[config.mk]
export PLATFORM = ihp-sg13g2
export DESIGN_NAME = chan_stat_rmw
export DESIGN_NICKNAME = d
export VERILOG_FILES = /design/src/rtl/chan_stat_rmw_pkg.sv /design/src/rtl/chan_stat_rmw.sv
export SDC_FILE = /design/constraint.sdc
export NUM_CORES = 1
export LEC_CHECK = 0
export BUFFER_PORTS_ARGS = -buffer_cell sg13g2_buf_2
export CORE_AREA = 30 30 156 159
export CTS_CLUSTER_DIAMETER = 30
export DETAILED_ROUTE_END_ITERATION = 10
export DIE_AREA = 0 0 186 189
export GPL_TIMING_DRIVEN = 0
export PLACE_DENSITY = 0.81
export SETUP_SLACK_MARGIN = 0.05
export SLEW_MARGIN = 5
export SYNTH_ARGS = -nofsm -noshare
export SYNTH_HDL_FRONTEND = slang
export SYNTH_SLANG_ARGS = --single-unit
[constraint.sdc]
create_clock -name clockCore -period 1.6 [get_ports clockCore]
set_input_delay 0.08 -clock clockCore [delete_from_list [all_inputs] [get_ports clockCore]]
set_output_delay 0.08 -clock clockCore [all_outputs]
set_load 0.005 [all_outputs]
[src/rtl/chan_stat_rmw_pkg.sv]
// Shared op encodings, FSM states and op classification helpers for the channel stats engine.
// No timing of its own; the stage record lives in the engine because its widths are parameters.
package chan_stat_rmw_pkg;

    typedef enum logic [1:0] {
        OP_ADD   = 2'b00,
        OP_READ  = 2'b01,
        OP_CLEAR = 2'b10,
        OP_RDCLR = 2'b11
    } op_t;

    typedef enum logic {
        ST_INIT = 1'b0,
        ST_RUN  = 1'b1
    } state_t;

    // Every op except a plain READ writes its result back one cycle after read data lands.
    function automatic logic opWrites(input op_t op);
        return op != OP_READ;
    endfunction

    function automatic logic opResponds(input op_t op);
        return (op == OP_READ) || (op == OP_RDCLR);
    endfunction

endpackage

[src/rtl/chan_stat_rmw.sv]
// Per-channel counter read-modify-write engine driving one 1RW SRAM-wrapper requestor port.
// Latency: read issued on accept, response at accept+2, write-back and overflow pulse at accept+3.
// Backpressure: updRdy low during table init and in any write-back cycle; responses are never stalled.
module chan_stat_rmw
    import chan_stat_rmw_pkg::*;
#(
    parameter int RAM_DEPTH  = 16,
    parameter int RAM_WIDTH  = 32,
    parameter int ADDR_WIDTH = (RAM_DEPTH > 1) ? $clog2(RAM_DEPTH) : 1,
    parameter int LEN_WIDTH  = 16
) (
    input  logic                  clockCore,
    input  logic                  resetCore,
    input  logic                  updVld,
    output logic                  updRdy,
    input  logic [1:0]            updOp,
    input  logic [ADDR_WIDTH-1:0] updChan,
    input  logic [LEN_WIDTH-1:0]  updLen,
    output logic                  rspVld,
    output logic [ADDR_WIDTH-1:0] rspChan,
    output logic [RAM_WIDTH-1:0]  rspData,
    output logic                  rspOvf,
    output logic                  initDone,
    output logic                  rdEn,
    output logic [ADDR_WIDTH-1:0] rdAddr,
    output logic                  wrEn,
    output logic [ADDR_WIDTH-1:0] wrAddr,
    output logic [RAM_WIDTH-1:0]  wrData,
    input  logic [RAM_WIDTH-1:0]  rdData
);

    localparam int PAD_WIDTH = RAM_WIDTH + 1 - LEN_WIDTH;

    typedef struct packed {
        logic                  valid;
        op_t                   op;
        logic [ADDR_WIDTH-1:0] chan;
        logic [LEN_WIDTH-1:0]  len;
    } stage_t;

    state_t                state;
    state_t                stateNext;
    logic [ADDR_WIDTH-1:0] initCnt;

    stage_t                s1;
    stage_t                s2;
    logic                  s3Valid;
    op_t                   s3Op;
    logic [ADDR_WIDTH-1:0] s3Chan;
    logic [RAM_WIDTH-1:0]  s3Result;
    logic                  s3Carry;

    logic                  accept;
    logic                  s3Write;
    logic [RAM_WIDTH:0]    sum;
    logic [RAM_WIDTH:0]    nextVal;

    // A pending write-back owns the single SRAM port, so no read may be issued alongside it.
    assign s3Write  = s3Valid && opWrites(s3Op);
    assign updRdy   = (state == ST_RUN) && !s3Write;
    assign accept   = updVld && updRdy;
    assign rdEn     = accept;
    assign rdAddr   = accept ? updChan : '0;
    assign initDone = (state == ST_RUN);

    always_ff @(posedge clockCore) begin
        if (!resetCore) begin
            state   <= ST_INIT;
            initCnt <= '0;
        end else begin
            state <= stateNext;
            if (state == ST_INIT) begin
                initCnt <= initCnt + ADDR_WIDTH'(1);
            end
        end
    end

    always_comb begin
        stateNext = state;
        if ((state == ST_INIT) && (initCnt == ADDR_WIDTH'(RAM_DEPTH - 1))) begin
            stateNext = ST_RUN;
        end
    end

    // Same-channel hazards are resolved by the wrapper's bypass; the old value is taken as-is.
    always_comb begin
        sum     = {1'b0, rdData} + {{PAD_WIDTH{1'b0}}, s2.len};
        nextVal = '0;
        if (s2.op == OP_ADD) begin
            nextVal = sum;
        end
    end

    always_ff @(posedge clockCore) begin
        if (!resetCore) begin
            s1       <= '0;
            s2       <= '0;
            s3Valid  <= 1'b0;
            s3Op     <= OP_ADD;
            s3Chan   <= '0;
            s3Result <= '0;
            s3Carry  <= 1'b0;
        end else begin
            s1.valid <= accept;
            s1.op    <= op_t'(updOp);
            s1.chan  <= updChan;
            s1.len   <= updLen;
            s2       <= s1;
            s3Valid  <= s2.valid;
            s3Op     <= s2.op;
            s3Chan   <= s2.chan;
            {s3Carry, s3Result} <= nextVal;
        end
    end

    assign rspVld  = s2.valid && opResponds(s2.op);
    assign rspChan = rspVld ? s2.chan : '0;
    assign rspData = rspVld ? rdData : '0;
    assign rspOvf  = s3Valid && (s3Op == OP_ADD) && s3Carry;

    // Table zeroing takes the write port until the last entry is cleared.
    always_comb begin
        wrEn   = 1'b0;
        wrAddr = '0;
        wrData = '0;
        if (state == ST_INIT) begin
            wrEn   = 1'b1;
            wrAddr = initCnt;
        end else if (s3Write) begin
            wrEn   = 1'b1;
            wrAddr = s3Chan;
            wrData = s3Result;
        end
    end

endmodule

# Yosys cells after proc, flatten, opt, wreduce, memory -nomap -nowiden
# Index checks and enable logic that the tools add are counted.
[op_classes]
add_sub_neg = 2
n_mul = 0
div_mod_pow = 0
magnitude_cmp = 0
eq_ne = 4
n_shift = 0
mux = 9
bitwise = 1
reduce_logical = 12
[ops]
columns = ["cell", "n"]
rows = [
  ["32-bit two-way mux", 3],
  ["32-bit by 16-bit adder with 33-bit output", 1],
  ["4-bit two-way mux", 4],
  ["1-bit logical AND", 7],
  ["4-bit by 1-bit adder with 4-bit output, second input constant", 1],
  ["4-bit == test, second input constant", 1],
  ["2-bit logical NOT", 2],
  ["2-bit by 1-bit == test with 1-bit output, second input constant", 1],
  ["2-bit == test, second input constant", 1],
  ["1-bit two-way mux", 2],
  ["2-bit by 1-bit != test with 1-bit output, second input constant", 1],
  ["2-bit AND reduction", 1],
  ["1-bit logical NOT", 1],
  ["1-bit logical OR", 1],
  ["1-bit NOT", 1],
]
[word_totals]
regBits = 91
latch_bits = 0
ram_bits = 0
romBits = 0
word_cells = 43
mem_count = 0

# Logic depth before layout (Yosys ltp)
# Gate-level depths: netlist of the first run.
[logic_depth]
depth_word = 6
mapped_depth = 13
mapped_depth_nobuf = 9

# Worst setup path before layout of the first run
# OpenSTA, ideal clock, no wires.
[synth_timing]
path_kind = "reg2reg"
from = "reg s2[3] (netlist bit)"
to = "reg s3Result[28]"
setup_ns = 0.126
t_arrival_ns = 1.380
path_slack_ns = 0.094
stages_incl_launch_ff = 13
n_path_buf = 3
path_cell_list = "dfrbpq_1 xnor2_1 or4_1 a221oi_1 nand3b_1 a22oi_1 buf_4 a21oi_2 o21ai_1 buf_4 buf_16 o21ai_1 a21oi_1"
[synth_between]
elab_chain_len = 1
[synth_lines]
columns = ["element", "line_no", "source"]
rows = [
  ["start: declaration", "chan_stat_rmw.sv:46", "stage_t s2;"],
  ["start signal: assignment", "chan_stat_rmw.sv:97", "s2 <= '0;"],
  ["start signal: assignment", "chan_stat_rmw.sv:108", "s2 <= s1;"],
  ["32-bit by 16-bit adder with 33-bit output", "chan_stat_rmw.sv:87", "sum = {1'b0, rdData} + {{PAD_WIDTH{1'b0}}, s2.len};"],
  ["end signal: assignment", "chan_stat_rmw.sv:112", "{s3Carry, s3Result} <= nextVal;"],
  ["end: declaration", "chan_stat_rmw.sv:50", "logic [RAM_WIDTH-1:0] s3Result;"],
]
# Every way passes these cells.
# A chain may end at the register's enable or synchronous reset.

# Final worst setup path of the first run
[layout_timing]
from = "reg s2[1] (netlist bit)"
to = "reg s3Result[27]"
# Same word-level chain as after synthesis.

==> results.toml, run 1 <==
[run_status]
status = "finished, violations left"
violations = "fanout limit, setup timing"

[synth]
netlist_area_sq_um = 8270
seq_area_frac_synth = 0.539
synth_compound_area_frac = 0.0803
synth_warnings = 1
synth-simple-area-share = 0.271
netlist_instances = 488
synth_area_per_cell_sq_um = 17.0
synth_comb_area_leader = "simple AND/OR/NAND/NOR gates"
synth_cell_types = 31
synth_mux_area_frac = 0
synth_xor_area_frac = 0.0614
ys_seq_elements = 91

[route]
dr_wl_metal3_mm = 7.68
ant_nets = 0
detail_route.vias_per_cell = 5.13
first_pass_iters = 4
vias = 4212
routed_wl_mm = 19.3
drt_iter0_drc = 194
wl_metal2_mm = 10.5
detail_route.wl_per_cell_um = 23.6
metal4WireLength_mm = 1.11
drcViolationCount = 0

[layout]
regArea_sq_um = 4470
multi_input_area_sq_um = 3480
post-route-util = 0.728
nets = 875
final_cell_area_sq_um = 11800
diodes = 0
drive_gt1_frac = 0.244
syn_to_final_growth_pct = 42.3
n_fill_cell = 714

[clock_network]
cts.root.buffer_cell = "buf_4"
ctsLongestPathBuffers = 2
clk_pin_slew_ps = 40
cts_buffers = 17
cts_sinks = 91
h-tree-depth = 4
cts_tree = "done"
clk_latency_ps = 340

[setup_path]
endpoint_kind = "flop"
reg2reg_slack_ps = -200
reg2regPathDepth = 14
crit_path_start_kind = "flop"
critical_path_class = "reg2reg"
reg2reg_from = "s2[1]"
arrival_ps = 2010
reg2reg_to = "s3Result[27]"
critPathMaxFanout = 8
cp.required_ps = 1810

[timing]
rsz0062_at_grt = "yes"
drv_fanout = 1
final.min_clock_period_ps = 1800
max_freq_ghz = 0.555
hold_viol_final = 0
max_slew_margin = 0.803
setup_viol = 17
skew_ps = 3.12
hold_ws_ps = 32.9
worst_pin_slew_ps = 493
setup_ws_ps = -201
period_share = 1.13
slew_violations = 0

[hold_path]
hold_depth = 4
hold_path_end = "s3Result[6]"
hp-start = "rdData[6]"
hold_class = "in2reg"

[die]
start_util = 0.512
fp.coreArea_sq_um = 16200
placement_rows = 34
dieHeight_um = 189
io_pins = 139
die_area_sq_um = 35200
tap_cells = 0
die_w_um = 186

[placed_design]
place.detailed.hpwl_mm = 14.6
portBuffers = 132
gp_congestion = 0.561
post-place-ws_ps = -482
placedInstanceArea_sq_um = 10300

[global_routing]
grtUsageTotal = 0.0731
grt_max_degree = 17
antenna_found_initial = 0
grt_pass1_vias = 4206
grt_overflow = 0
grt_pass1_wl_mm = 28.6

[job]
maxCapViolCount = 0

[pwr]
power.density_nw_per_um2 = 421
p_leak_uw = 0.363
irDropWorstVdd_mv = 9.39
power_uw = 4950
## Yosys cell counts, drive strengths merged
master  instances  area (sq um)
nor4            3          32.7
or2             1          9.07
xor2           12           174
o21ai          19           172
nand2b          3          27.2
a21oi          29           285
nand3           7          63.5
nor2           39           283
xnor2          23           334
tiehi           1          7.26
inv            22           120
and4            2          29.0
nor3            6          54.4
or3            10           127
a21o            8           102
nand3b          4          50.8
or4             5          72.6
buf            27           272
nand2          22           160
and2          134          1220
dfrbpq         91          4460
and3            3          38.1
nor2b           4          36.3
a22oi           7          75.9
nand4           4          43.5
a221oi          2          29.0
## how the worst max path moves through the flow
| stage | from | end | slack [ps] |
|---|---|---|---|
| 2_1_floorplan | s2[3] | s3Result[28] | 90 |
| 3_3_place_gp | s2[0] | s3Result[26] | -60 |
| 3_5_place_dp | s2[3] | s3Result[26] | -480 |
| 4_1_cts | s2[3] | s3Result[26] | -150 |
| 5_1_grt | s2[1] | s3Result[27] | -280 |
| 6_report | s2[1] | s3Result[27] | -200 |
## logic make-up (layout without fill, tap and decap cells)
group           count (synthesis)  after routing
buf+inv                        49            292
other cells                     1             91
xor+xnor                       35             35
flops                          91             91
compound gates                 65             65
simple gates                  247            247
## report_power, final
part	internal, uW	switching, uW
registers	3210	27.1
logic	200	196
clock network	764	554
## flip-flops by register name, summed over array words and instances (netlist names)
name / cells
s1: 23
s3Op: 2
initCnt: 4
initDone: 1
s3Result: 32
s2: 23
s3Chan: 4
s3Carry: 1
s3Valid: 1
## layout by cell type (no fill, tap or decap), drive strengths merged
master and instances:
nand2 22, inv 27, a21oi 29, nand4 4, nor4 3, a221oi 2
xor2 12, nand3b 4, and4 2, or2 1, tiehi 91, a22oi 7
and2 134, o21ai 19, buf 227, xnor2 23, dfrbpq 91, nor3 6
dlygate4sd3 38, or3 10, nor2b 4, and3 3, a21o 8, nor2 39
or4 5, nand2b 3, nand3 7
## per-stage QoR
stage / instances / TNS [ps]
CTS: 816 / -1410
finish: 821 / -2140
floorplan: 578 / 0
detailed placement: 728 / -4330
global placement: 710 / -431
global route: 821 / -3800
## critical path, stage by stage, from the launching register on
cell and delay [ps]:
dfrbpq_2 210, a22oi_1 100, or4_1 220, a221oi_1 200, nand3b_1 120, a22oi_1 70, buf_4 90, a21oi_2 70
o21ai_1 70, buf_4 90, buf_16 80, buf_16 70, buf_16 70, o21ai_1 110, a21oi_1 100
## routing by layer
| metal | up-vias | track usage | part of all wire |
|---|---|---|---|
| Metal1 | 2223 | - | - |
| Metal2 | 1833 | 0.193 | 0.54 |
| Metal3 | 153 | 0.105 | 0.40 |
| Metal4 | 3 | 0.00323 | 0.057 |
| Metal5 | - | 0 | 0.00098 |
## cell type report
class / count / share of cell area
clock inverters: 5 / 0.00231
plain buffers: 27 / 0.0236
flip-flops and latches: 91 / 0.380
tie cells: 91 / 0.0561
clock buffers: 17 / 0.0333
inverters: 22 / 0.0105
repair buffers: 221 / 0.199
multi-input cells: 347 / 0.296
## timing repair
| item | in CTS | in global routing |
|---|---|---|
| hold buffers | 38 | 0 |
| endpoints found under the setup margin | 58 | 77 |
| pin swaps | 20 | 31 |
| setup buffers | 36 | 12 |
| endpoints found under the hold margin | 38 | 0 |
| resized for setup | 23 | 28 |
Note: power is estimated with default switching activity, not from simulation.
==> run 2: changes to the inputs <==
--- a/config.mk
+++ b/config.mk
@@ -11,6 +11,7 @@
 export DETAILED_ROUTE_END_ITERATION = 10
 export DIE_AREA = 0 0 186 189
 export GPL_TIMING_DRIVEN = 0
+export MAX_ROUTING_LAYER = Metal4
 export PLACE_DENSITY = 0.81
 export SETUP_SLACK_MARGIN = 0.05
 export SLEW_MARGIN = 5
==> run 2 against run 1 <==
  * The run still ends with fanout limit, setup timing unresolved
  * Global-route usage is 2.8 points higher
  * Sequential share of layout area stayed put
  * Sequential cell count stayed put
==> results.toml, run 2 (synthesis results as in run 1) <==
[run_status]
status = "finished, violations left"
violations = "fanout limit, setup timing"

[timing]
setup_ws_ps = -200
slew_violations = 0
period_share = 1.13
hold_ws_ps = 29.8
final.min_clock_period_ps = 1800
worst_pin_slew_ps = 472
max_freq_ghz = 0.556
drv_fanout = 1
skew_ps = 3.55
max_slew_margin = 0.812
rsz0062_at_grt = "yes"
setup_viol = 17
hold_viol_final = 0

[route]
routed_wl_mm = 19.3
drcViolationCount = 0
vias = 4190
drt_iter0_drc = 205
first_pass_iters = 4
detail_route.vias_per_cell = 5.10
detail_route.wl_per_cell_um = 23.6
ant_nets = 0

[setup_path]
crit_path_start_kind = "flop"
path_cells = "a22oi_1 > or4_1 > a221oi_1 > nand3b_1 > a22oi_1 > buf_4 > a21oi_2 > o21ai_1 > buf_4 > buf_16 > buf_16 > buf_16 > o21ai_1 > a21oi_2"
max_stage_delay_ps = 220
critical_path_class = "reg2reg"
crit_family = "compound AO/OA/AOI/OAI gates"
critPathMaxFanout = 8
worst-path-buf-inv = 5
reg2reg_from = "s2[1]"
cp_common_cell = "buf_16"
startpoint = "s2[1]"
worst_path_max_delay_cell = "or4_1"
endpoint_kind = "flop"
cp.required_ps = 1810
arrival_ps = 2010

[clock_network]
cts_tree = "done"
cts.root.buffer_cell = "buf_4"
cts_buffers = 17
ctsLongestPathBuffers = 2
cts_sinks = 91
clk_latency_ps = 340
h-tree-depth = 4
clk_pin_slew_ps = 40

[layout]
stdcell_count = 821
diodes = 0
regMostFlops = "s3Result"
nets = 875
final_cell_area_sq_um = 11800
layout_commonest_cell = "buf_2"
largest_reg_flops = 32
syn_to_final_growth_pct = 42.3
final_cell_mix = "buf_2 (147), and2_1 (134), tiehi (91)"
post-route-util = 0.728
reg_top3 = "s3Result (32), s1 (23), s2 (23)"
drive_gt1_frac = 0.244

[hold_path]
hp-start = "rdData[6]"
hold_class = "in2reg"

[die]
die_w_um = 186
dieHeight_um = 189
start_util = 0.512
fp.coreArea_sq_um = 16200
die_area_sq_um = 35200
tap_cells = 0
placement_rows = 34
io_pins = 139

[placed_design]
dp_cells = 728
portBuffers = 132
place.detailed.hpwl_mm = 14.6
placedInstanceArea_sq_um = 10300
gp_congestion = 0.701

[job]
maxCapViolCount = 0

[pwr]
power.density_nw_per_um2 = 421
irDropWorstVdd_mv = 9.43
p_leak_uw = 0.363

[global_routing]
grt_pass1_wl_mm = 28.7
grt_max_degree = 17
grt_overflow = 0
grtUsageTotal = 0.101
grt_pass1_vias = 4225
antenna_found_initial = 0
[run 2: metrics by stage]
stage | TNS, ps | power, uW | setup slack (ps)
floorplan | 0 | 3450 | 93.5
global placement | -431 | 3550 | -55.6
detailed placement | -4330 | 3570 | -482
CTS | -1410 | 4970 | -148
global route | -3880 | 5110 | -286
finish | -2140 | 4950 | -200
[run 2: worst paths after layout]
kind                       end  slack (ps)  cells past startpoint
setup / recovery  s3Result[25]        -200                     14
hold / removal     s3Result[6]          30                      4
setup reg to reg  s3Result[25]        -200                     14
hold reg to reg          s2[9]         260                      1
[run 2: where the power goes]
part           internal, uW  switching [uW]  total (uW)
Clock                   764             557        1320
Sequential             3210            26.9        3240
Combinational           200             197         397
[run 2: cell type report]
type                       count  area, sq um
buffer                        27          278
multi-input combinational    347         3480
clock buffer                  17          392
tie                           91          660
fill                         714         4390
inverter                      22          123
sequential                    91         4470
clock inverter                 5         27.2
timing repair buffer         221         2340
[run 2: metal layers]
layer / GRT usage / wire [um] / part of all wire
Metal5: - / 0 / 0
Metal4: 0.00310 / 1020 / 0.053
Metal3: 0.106 / 7680 / 0.40
Metal2: 0.193 / 10600 / 0.55
[run 2: what timing repair did]
| item | 4_1_cts | 5_1_grt |
|---|---|---|
| setup buffers | 36 | 12 |
| resized for setup | 23 | 28 |
| endpoints found under the setup margin | 58 | 77 |
| endpoints found under the hold margin | 38 | 0 |
| pin swaps | 20 | 30 |
| hold buffers | 38 | 0 |
[run 2: worst register-to-register path, delay by kind of cell (launching register included)]
family,cells,stage delay (ps)
DFF,1,200
AOI/OAI and AO/OA,7,730
buffers and inverters,5,400
and+or+nand+nor,2,350
==> run 3: changes to the inputs <==
--- a/config.mk
+++ b/config.mk
@@ -6,13 +6,13 @@
 export NUM_CORES = 1
 export LEC_CHECK = 0
 export BUFFER_PORTS_ARGS = -buffer_cell sg13g2_buf_2
-export CORE_AREA = 30 30 156 159
+export CORE_AREA = 30 30 154 157
 export CTS_CLUSTER_DIAMETER = 30
 export DETAILED_ROUTE_END_ITERATION = 10
-export DIE_AREA = 0 0 186 189
+export DIE_AREA = 0 0 184 187
 export GPL_TIMING_DRIVEN = 0
 export MAX_ROUTING_LAYER = Metal4
-export PLACE_DENSITY = 0.81
+export PLACE_DENSITY = 0.83
 export SETUP_SLACK_MARGIN = 0.05
 export SLEW_MARGIN = 5
 export SYNTH_ARGS = -nofsm -noshare
==> constraint.sdc (replaced) <==
create_clock -name clockCore -period 2.1 [get_ports clockCore]
set_input_delay 0.105 -clock clockCore [delete_from_list [all_inputs] [get_ports clockCore]]
set_output_delay 0.105 -clock clockCore [all_outputs]
set_load 0.005 [all_outputs]
==> run 3 against run 2 <==
  * Routed wire length shrank 3.3%
  * Setup slack better by 330 ps
  * First-iteration DRC count is 23% lower
  * Critical path type unchanged
  * The flow finishes with violations (fanout limit)
==> results.toml, run 3 (synthesis results as in run 1) <==
[setup_path]
crit_family = "simple AND/OR/NAND/NOR gates"
reg2reg_slack_ps = 130
worst_path_max_delay_cell = "or4_1"
critical_path_class = "reg2reg"
cp.required_ps = 2310
cp_common_cell = "buf_1"
critPathMaxFanout = 4
arrival_ps = 2180
worst-path-buf-inv = 8
crit_path_start_kind = "flop"
endpoint_kind = "flop"
path_cells = "xnor2_1 > or4_1 > a221oi_1 > buf_1 > buf_1 > buf_1 > buf_1 > buf_1 > buf_1 > buf_1 > buf_1 > nor2b_1 > a21oi_2 > nand2_1 > nand3b_1 > nand4_1 > nand4_1"
path_depth = 17
max_stage_delay_ps = 210
reg2regPathDepth = 17

[clock_network]
cts.root.buffer_cell = "buf_4"
clk_pin_slew_ps = 30
clk_latency_ps = 340
cts_buffers = 17
cts_tree = "done"
h-tree-depth = 4
ctsLongestPathBuffers = 2
cts_sinks = 91

[timing]
drv_fanout = 1
rsz0062_at_grt = "yes"
max_freq_ghz = 0.508
slew_violations = 0
final.min_clock_period_ps = 1970
skew_ps = 5.44
worst_pin_slew_ps = 547
period_share = 0.938
max_slew_margin = 0.782
hold_ws_ps = 50.0
hold_viol_final = 0
setup_viol = 0

[die]
start_util = 0.538
tap_cells = 0
die_area_sq_um = 34400
fp.coreArea_sq_um = 15400
die_w_um = 184
placement_rows = 33
io_pins = 139
dieHeight_um = 187

[route]
ant_nets = 0
routed_wl_mm = 18.7
vias = 4124
drcViolationCount = 0
dr_wl_metal3_mm = 8.06
first_pass_iters = 4
detail_route.vias_per_cell = 5.11
detail_route.wl_per_cell_um = 23.2
drt_iter0_drc = 157
wl_metal2_mm = 9.79
metal4WireLength_um = 851

[global_routing]
grt_pass1_wl_mm = 27.9
antenna_found_initial = 0
grt_max_degree = 17
grt_overflow = 0
grt_pass1_vias = 4036
grtUsageTotal = 0.102

[layout]
largest_reg_flops = 32
syn_to_final_growth_pct = 38.5
diodes = 0
regMostFlops = "s3Result"
reg_top3 = "s3Result (32), s1 (23), s2 (23)"
drive_gt1_frac = 0.208
layout_commonest_cell = "buf_2"
final_cell_mix = "buf_2 (136), and2_1 (134), tiehi (91)"
nets = 861

[pwr]
power_uw = 3740
irDropWorstVdd_mv = 5.64
power.density_nw_per_um2 = 326
p_leak_uw = 0.334

[placed_design]
portBuffers = 132
gp_congestion = 0.759
place.detailed.hpwl_mm = 15.1

[run_status]
violations = "fanout limit"
status = "finished, violations left"

[hold_path]
hold_class = "in2reg"
hold_depth = 4

[job]
maxCapViolCount = 0
run 3: area by class of cell:
type	instances	area [sq um]
Fill cell	655	3930
Buffer	27	272
Multi-Input combinational cell	347	3420
Sequential cell	91	4470
Inverter	22	120
Clock buffer	17	392
Tie cell	91	660
Clock inverter	5	27.2
Timing Repair Buffer	207	2100
run 3: per-stage QoR:
step                      setup slack (ps)  cells  setup TNS, ps  utilization  area, sq um
after floorplan                        594    578              0            -         8930
after global placement                 408    710              0        0.658        10100
final                                  131    807              0        0.745        11500
after global routing                 -27.4    807          -41.7        0.745        11500
after detailed placement              18.4    729              0        0.667        10300
after CTS                             57.0    797              0        0.738        11400
run 3: worst paths after layout:
path / startpoint / to
worst max-delay path: s2[3] / s3Result[11]
worst max register to register: s2[3] / s3Result[11]
worst min register to register: s1[0] / s2[0]
worst min-delay path: rdData[17] / s3Result[17]
run 3: worst min-delay path, stage by stage:
cell     delay [ps]
buf_2            70
inv_1            60
xnor2_1          80
nor2_1           30
run 3: routing by layer:
layer,part of all wire,track usage
Metal4,0.045,0.00395
Metal5,0,-
Metal3,0.43,0.112
Metal2,0.52,0.187
run 3: report_power, final:
group	internal [uW]	total [uW]	switching, uW
logic	142	282	140
registers	2450	2470	21.8
clock network	581	986	405
run 3: repair_timing:
| action | CTS | global route |
|---|---|---|
| hold endpoints to repair | 37 | 1 |
| gates resized for setup | 1 | 8 |
| setup buffers | 9 | 10 |
| setup endpoints to repair | 4 | 12 |
| pin swaps | 1 | 11 |
| hold buffers | 37 | 1 |
